`config.mk`:
```
export PLATFORM = ihp-sg13g2
export DESIGN_NAME = muldiv_seq_unit
export DESIGN_NICKNAME = d
export VERILOG_FILES = /design/src/rtl/muldiv_pkg.sv /design/src/rtl/muldiv_step.sv /design/src/rtl/muldiv_seq_unit.sv
export SDC_FILE = /design/constraint.sdc
export NUM_CORES = 1
export LEC_CHECK = 0
export ABC_CLOCK_PERIOD_IN_PS = 7390
export BUFFER_PORTS_ARGS = -buffer_cell sg13g2_buf_2
export CAP_MARGIN = 20
export CORE_UTILIZATION = 41
export CTS_BUF_LIST = sg13g2_buf_8 sg13g2_buf_16
export CTS_CLUSTER_DIAMETER = 150
export DETAILED_ROUTE_END_ITERATION = 6
export GPL_TIMING_DRIVEN = 1
export PLACE_DENSITY = 0.58
export SLEW_MARGIN = 20
export SYNTH_ARGS = -nofsm -noshare
export SYNTH_HDL_FRONTEND = slang
export SYNTH_SLANG_ARGS = --single-unit
```
`constraint.sdc`:
```
create_clock -name clk -period 7.39 [get_ports clk]
set_input_delay 1.8475 -clock clk [delete_from_list [all_inputs] [get_ports clk]]
set_output_delay 1.8475 -clock clk [all_outputs]
set_load 0.01 [all_outputs]
```
`src/rtl/muldiv_pkg.sv`:
```
// Shared types and constants for the iterative RV32 M-extension execute unit.
package muldiv_pkg;

    typedef enum logic [2:0] {
        MD_MUL    = 3'b000,
        MD_MULH   = 3'b001,
        MD_MULHSU = 3'b010,
        MD_MULHU  = 3'b011,
        MD_DIV    = 3'b100,
        MD_DIVU   = 3'b101,
        MD_REM    = 3'b110,
        MD_REMU   = 3'b111
    } mdop_e;

    typedef enum logic [1:0] {
        IDLE = 2'd0,
        BUSY = 2'd1,
        DONE = 2'd2
    } md_state_e;

    localparam logic [6:0] MD_OPCODE = 7'b0110011;
    localparam logic [6:0] MD_FUNCT7 = 7'b0000001;

    // Returns {a_signed, b_signed} for an M-op.
    function automatic logic [1:0] md_signs(input mdop_e op);
        case (op)
            MD_MUL, MD_MULH, MD_DIV, MD_REM: return 2'b11;
            MD_MULHSU:                       return 2'b10;
            default:                         return 2'b00;
        endcase
    endfunction

endpackage

```
`src/rtl/muldiv_step.sv`:
```
// One radix-2 iteration on {acc, shreg}: shift-add for multiply, restoring subtract for divide.
module muldiv_step
    import muldiv_pkg::*;
#(
    parameter int XLEN = 32
) (
    input  logic            is_div,
    input  logic [XLEN-1:0] acc,
    input  logic [XLEN-1:0] shreg,
    input  logic [XLEN-1:0] operand,
    output logic [XLEN-1:0] acc_nxt,
    output logic [XLEN-1:0] shreg_nxt
);

    logic [XLEN:0]   sum;
    logic [XLEN:0]   shifted;
    logic [XLEN-1:0] rem_sub;
    logic            fits;

    always_comb begin
        sum     = {1'b0, acc} + (shreg[0] ? {1'b0, operand} : '0);
        shifted = {acc, shreg[XLEN-1]};
        fits    = (shifted >= {1'b0, operand});
        // Only used when fits, so the dropped top bit is always zero.
        rem_sub = shifted[XLEN-1:0] - operand;
        if (is_div) begin
            acc_nxt   = fits ? rem_sub : shifted[XLEN-1:0];
            shreg_nxt = {shreg[XLEN-2:0], fits};
        end else begin
            acc_nxt   = sum[XLEN:1];
            shreg_nxt = {sum[0], shreg[XLEN-1:1]};
        end
    end

endmodule

```
`src/rtl/muldiv_seq_unit.sv`:
```
// Iterative RV32 M-extension unit: XLEN-cycle radix-2 mul/div with pipeline stall and sign fix-up.
//  state | meaning
//  IDLE  | waiting for an M-op; captures operands on start_i
//  BUSY  | one multiply/divide step per cycle, count runs down to 0
//  DONE  | done_o pulse, result_o valid; returns to IDLE
module muldiv_seq_unit
    import muldiv_pkg::*;
#(
    parameter int XLEN = 32
) (
    input  logic            clk,
    input  logic            rst,
    input  logic            start_i,
    input  logic            kill_i,
    input  logic [2:0]      funct3_i,
    input  logic [XLEN-1:0] op_a_i,
    input  logic [XLEN-1:0] op_b_i,
    output logic            stall_o,
    output logic            busy_o,
    output logic            done_o,
    output logic [XLEN-1:0] result_o
);

    localparam int              CW       = $clog2(XLEN);
    localparam logic [CW-1:0]   CNT_LAST = CW'(XLEN - 1);
    localparam logic [XLEN-1:0] INT_MIN  = {1'b1, {(XLEN-1){1'b0}}};

    md_state_e       state, state_nxt;
    mdop_e           op_q, op_in;
    logic            sa_q, sb_q, sa_in, sb_in;
    logic [1:0]      signs_in;
    logic [XLEN-1:0] amag_in, bmag_in, bmag_q;
    logic [XLEN-1:0] acc_q, shreg_q, acc_nxt, shreg_nxt;
    logic [CW-1:0]   count_q;
    logic            capture, special, div_zero, div_ovf;
    logic [XLEN-1:0] special_result, final_result;
    logic [2*XLEN-1:0] prod, prod_s;

    always_comb begin
        op_in    = mdop_e'(funct3_i);
        signs_in = md_signs(op_in);
        sa_in    = signs_in[1] & op_a_i[XLEN-1];
        sb_in    = signs_in[0] & op_b_i[XLEN-1];
        amag_in  = sa_in ? -op_a_i : op_a_i;
        bmag_in  = sb_in ? -op_b_i : op_b_i;
        div_zero = (op_b_i == '0);
        div_ovf  = signs_in[0] & (op_a_i == INT_MIN) & (op_b_i == '1);
        special  = funct3_i[2] & (div_zero | div_ovf);
        if (div_zero)
            special_result = funct3_i[1] ? op_a_i : '1;
        else
            special_result = funct3_i[1] ? '0 : INT_MIN;
    end

    muldiv_step #(.XLEN(XLEN)) u_step (
        .is_div    (op_q[2]),
        .acc       (acc_q),
        .shreg     (shreg_q),
        .operand   (bmag_q),
        .acc_nxt   (acc_nxt),
        .shreg_nxt (shreg_nxt)
    );

    always_comb begin
        prod   = {acc_nxt, shreg_nxt};
        prod_s = (sa_q ^ sb_q) ? -prod : prod;
        case (op_q)
            MD_MUL:                       final_result = prod_s[XLEN-1:0];
            MD_MULH, MD_MULHSU, MD_MULHU: final_result = prod_s[2*XLEN-1:XLEN];
            MD_DIV, MD_DIVU:              final_result = (sa_q ^ sb_q) ? -shreg_nxt : shreg_nxt;
            default:                      final_result = sa_q ? -acc_nxt : acc_nxt;
        endcase
    end

    always_ff @(posedge clk or negedge rst) begin
        if (!rst) state <= IDLE;
        else      state <= state_nxt;
    end

    always_comb begin
        state_nxt = state;
        capture   = 1'b0;
        case (state)
            IDLE: if (start_i) begin
                capture   = 1'b1;
                state_nxt = special ? DONE : BUSY;
            end
            BUSY: if (count_q == '0) state_nxt = DONE;
            DONE: state_nxt = IDLE;
            default: state_nxt = IDLE;
        endcase
        if (kill_i) begin
            state_nxt = IDLE;
            capture   = 1'b0;
        end
    end

    always_ff @(posedge clk or negedge rst) begin
        if (!rst) begin
            op_q     <= MD_MUL;
            sa_q     <= 1'b0;
            sb_q     <= 1'b0;
            bmag_q   <= '0;
            acc_q    <= '0;
            shreg_q  <= '0;
            count_q  <= '0;
            result_o <= '0;
        end else if (capture) begin
            op_q    <= op_in;
            sa_q    <= sa_in;
            sb_q    <= sb_in;
            bmag_q  <= bmag_in;
            acc_q   <= '0;
            shreg_q <= amag_in;
            count_q <= CNT_LAST;
            if (special) result_o <= special_result;
        end else if (state == BUSY && !kill_i) begin
            acc_q   <= acc_nxt;
            shreg_q <= shreg_nxt;
            count_q <= count_q - 1'b1;
            if (count_q == '0) result_o <= final_result;
        end
    end

    assign busy_o  = (state != IDLE);
    assign done_o  = (state == DONE);
    assign stall_o = start_i & (state != DONE);

endmodule

```
==> qor_table.md <==
| Result | Reported |
| --- | --- |
| Number of detailed-route iterations in the first pass | 5 |
| Port-buffer cells | 105 |
| Worst setup path class | in -> reg |
| Die Area | 0.09939 mm² |
| Layout Nets | 2833 |
| Routability cong. | 0.5293 |
| Via-to-Cell Ratio | 7.014 |
| Sequential cell area fraction in the yosys report | 21.30% |
| Via count | 19442 |
| Initial cell density of the core | 41.70% |
| Register-to-Register Setup Slack | 2.56 ns |
| Buf+Inv Stages, Crit Path | 4 |
| Delay of the slowest critical-path stage | 0.43 ns |
| Max-fanout violation count | 1 |
| Antenna violations before repair | 0 |
| Total setup buffers inserted after CTS | 0 |
| Clk buf depth | 3 |
| Final Instance Area | 0.03386 mm² |
| Final Total Pwr | 5.534 mW |
| Largest delay share family, worst path | simple AND/OR/NAND/NOR gates |
| # hold bufs at CTS | 0 |
| Metal2 Routed Length | 43.16 mm |
| Global-route wire length before repair | 131.3 mm |
| Antenna Violating Nets Remaining | 0 |
| Height of the die | 315.3 µm |
| Max Fanout on Critical Path | 8 |
| Final cycle utilization of the critical path | 73.39% |
| Post-route minimum period | 5.424 ns |
| WP data required | 7.57 ns |
| Clock Latency Late Sink | 0.32 ns |
| Synthesized net count | 2787 |
| Cell with the most instances after synthesis | sg13g2_o21ai_1 |
| Chain of cells forming the critical path | buf_2 -> nor4_2 -> and4_1 -> nand4_1 -> nor4_2 -> nand4_1 -> nor4_2 -> nand3_1 -> nor4_2 -> nor2b_2 -> nand2b_2 -> nor2_2 -> and2_1 -> a21oi_2 -> nor2_2 -> nor2_2 -> inv_4 -> buf_1 -> buf_1 -> mux2_1 -> nor4_2 -> o21ai_1 |
| RSZ-0062 raised after global routing | false |
| Final Hold Violating Endpoints | 0 |
| Peak ir drop on the vdd network | 4.447 mV |
| Most frequent CP cell | sg13g2_nor4_2 |
| TritonCTS clock tree | done |
| Synthesized area per cell | 11.86 µm² |
| Number of rows created at floorplan | 73 |
| Most common library cells after synthesis | sg13g2_o21ai_1 (346), sg13g2_nand2_1 (309), sg13g2_buf_1 (234), sg13g2_nor2_1 (212), sg13g2_a21oi_1 (187) |
| Post-Place Cells | 2711 |
| Data arrival time of the worst path | 5.60 ns |
| Metal4 layer wire length in the routed design | 5.361 mm |
| Most area-hungry cell type in the Yosys netlist | sg13g2_dfrbpq_1 |
| TritonCTS buffer count | 49 |
| Number of synthesized register bits | 140 |
| Top flip-flop cell by instance count after synthesis | sg13g2_dfrbpq_1 |
| Well tap count | 0 |
| All-layer global routing usage | 11.30% |
| Horizontal extent of the die | 315.3 µm |
| Worst hold margin | 0.2795 ns |
| Number of I/O pins | 106 |
| Gate count of the mapped netlist | 2716 |
| Pwr Density | 163.4 mW/mm² |
| Post-cts resize count | 0 |
| CP max stage cell | sg13g2_nand4_1 |
| Failing checks | max-fanout violations |
| Filler Cell Count | 4935 |
| Yosys top cell area share | 21.30% |
| Area growth from synthesis to layout | 5.144% |
| Number of standard cells in the final layout excluding fillers | 2772 |
| Placement-stage cell area | 0.03157 mm² |
| Worst min path class | reg -> reg |
| Maximum level of the CTS H-tree | 5 |
| Result of the run | finished with violations |
| Area of the mapped netlist | 0.03220 mm² |
| Root buffer cell | sg13g2_buf_16 |
| Worst setup slack after placement | 1.611 ns |
| Ratio of cells with drive above 1 in the final layout | 7.251% |
| Maximum number of pins on one net before global-route repair | 17 |
| Max-slew violation count | 0 |
| Final setup margin | 1.967 ns |
| Warnings from Yosys | 1 |
| Half-perimeter wire length after detailed placement | 71.71 mm |
| Maximum operating frequency | 184.4 MHz |
| Setup tns final | 0 ns |
| Kind of end point of the critical path | flip-flop |
| Violation count after the first detailed-route iteration | 1452 |
| Routed length per placed instance | 31.56 µm |
| Remaining max-slew budget at the tightest pin | 61.15% |
| LEAKAGE | 2852 nW |
| Startpoint kind of the worst setup timing path | input pin |
| Fin util | 43.85% |
| Final worst clock skew | 0.03379 ns |
| Diode insertion count for antenna repair | 0 |
| Post-CTS clock slew at the launch and capture registers of the worst setup and hold paths | 0.02 ns |
| Sum of Metal3 wire segment lengths after detailed routing | 38.94 mm |
| Worst-margin pin slew | 0.9742 ns |
| Sinks on the clock net | 140 |
| Cell types with the largest area share after synthesis | sg13g2_dfrbpq_1 (21%), sg13g2_o21ai_1 (9.7%), sg13g2_xnor2_1 (7.6%) |
| Total global routing overflow | 0 |
| Remaining design rule violation count | 0 |
| Setup-failing EPs final | 0 |
| Via count of the first global-routing pass | 18575 |
| Post-synthesis cell type count | 40 |
| Post-Route WL | 87.50 mm |
| Reported max-cap violation count | 0 |
| Placeable Area | 0.07722 mm² |
## sequential cells by signal, indices dropped and copies added, names as in the netlist, 2 cells and up
signal	flops
shreg_q	32
state	2
op_q	3
count_q	5
bmag_q	32
result_o	32
acc_q	32
## logic make-up after synthesis
group | share of synthesized area (%)
AOI/OAI and AO/OA | 21.90
xor gates and xnor gates | 10.77
buffers and inverters | 12.62
DFF | 21.30
muxes | 2.423
and+or+nand+nor | 30.99
## per-layer routing
metal / track usage, % / vias to the layer above / share of wire [%]
Metal5: 0 / - / 0.043
Metal3: 18.00 / 819 / 45
Metal2: 27.72 / 9190 / 49
Metal1: - / 9429 / -
Metal4: 0.3943 / 4 / 6.1
## power by group
| group | internal, mW | total [mW] | switching (mW) |
|---|---|---|---|
| sequential | 1.26 | 1.41 | 0.155 |
| clock | 0.964 | 1.33 | 0.362 |
| combinational | 0.988 | 2.79 | 1.80 |
## worst paths after layout
check,startpoint,endpoint,depth (start not counted)
max reg2reg,acc_q[0],result_o[18],19
min reg2reg,bmag_q[29],bmag_q[29],2
min in group asynchronous,rst,state[1],1
max,op_b_i[1],result_o[28],22
max in group asynchronous,rst,bmag_q[11],7
min,bmag_q[29],bmag_q[29],2
## worst reg2reg max path, stage by stage (launching register included)
cell             delay, ns
sg13g2_dfrbpq_1       0.26
sg13g2_inv_2          0.10
sg13g2_o21ai_1        0.16
sg13g2_a22oi_1        0.26
sg13g2_o21ai_1        0.28
sg13g2_or3_1          0.21
sg13g2_nand3b_1       0.29
sg13g2_a221oi_1       0.55
sg13g2_buf_1          0.33
sg13g2_buf_1          0.26
sg13g2_a221oi_1       0.24
sg13g2_nand3b_1       0.29
sg13g2_nor4_2         0.29
sg13g2_buf_1          0.24
sg13g2_nand2_1        0.17
sg13g2_o21ai_1        0.14
sg13g2_xor2_1         0.12
sg13g2_a221oi_1       0.28
sg13g2_o21ai_1        0.10
sg13g2_mux2_1         0.12
## cell usage in the layout, fill, tap and decap left out, types with 21 or more instances in the layout
| master | synthesis | routed |
|---|---|---|
| sg13g2_buf_2 | 83 | 105 |
| sg13g2_mux2_1 | 43 | 43 |
| sg13g2_inv_1 | 98 | 110 |
| sg13g2_and2_1 | 71 | 71 |
| sg13g2_dfrbpq_1 | 140 | 140 |
| sg13g2_or2_1 | 41 | 41 |
| sg13g2_a21oi_1 | 187 | 187 |
| sg13g2_nor2_1 | 212 | 212 |
| sg13g2_buf_16 | 2 | 49 |
| sg13g2_xor2_1 | 70 | 70 |
| sg13g2_o21ai_1 | 346 | 346 |
| sg13g2_nor2b_1 | 41 | 41 |
| sg13g2_a22oi_1 | 69 | 69 |
| sg13g2_nand4_1 | 43 | 43 |
| sg13g2_nand2_1 | 309 | 309 |
| sg13g2_a221oi_1 | 61 | 61 |
| sg13g2_a21o_1 | 39 | 39 |
| sg13g2_nor4_1 | 46 | 46 |
| sg13g2_nand2b_1 | 61 | 61 |
| sg13g2_and3_1 | 21 | 21 |
| sg13g2_nand3_1 | 75 | 75 |
| sg13g2_buf_1 | 234 | 261 |
| sg13g2_nor3_1 | 85 | 85 |
| sg13g2_xnor2_1 | 169 | 169 |
## layout make-up
class | count | area (µm²) | share of cell area [%]
Sequential cell | 140 | 6858 | 20.26
Multi-Input combinational cell | 2101 | 21280 | 62.86
Clock inverter | 12 | 65.32 | 0.1929
Inverter | 104 | 584.2 | 1.725
Timing Repair Buffer | 366 | 2847 | 8.407
Clock buffer | 49 | 2223 | 6.564
Power figures use the tool's default switching activity.
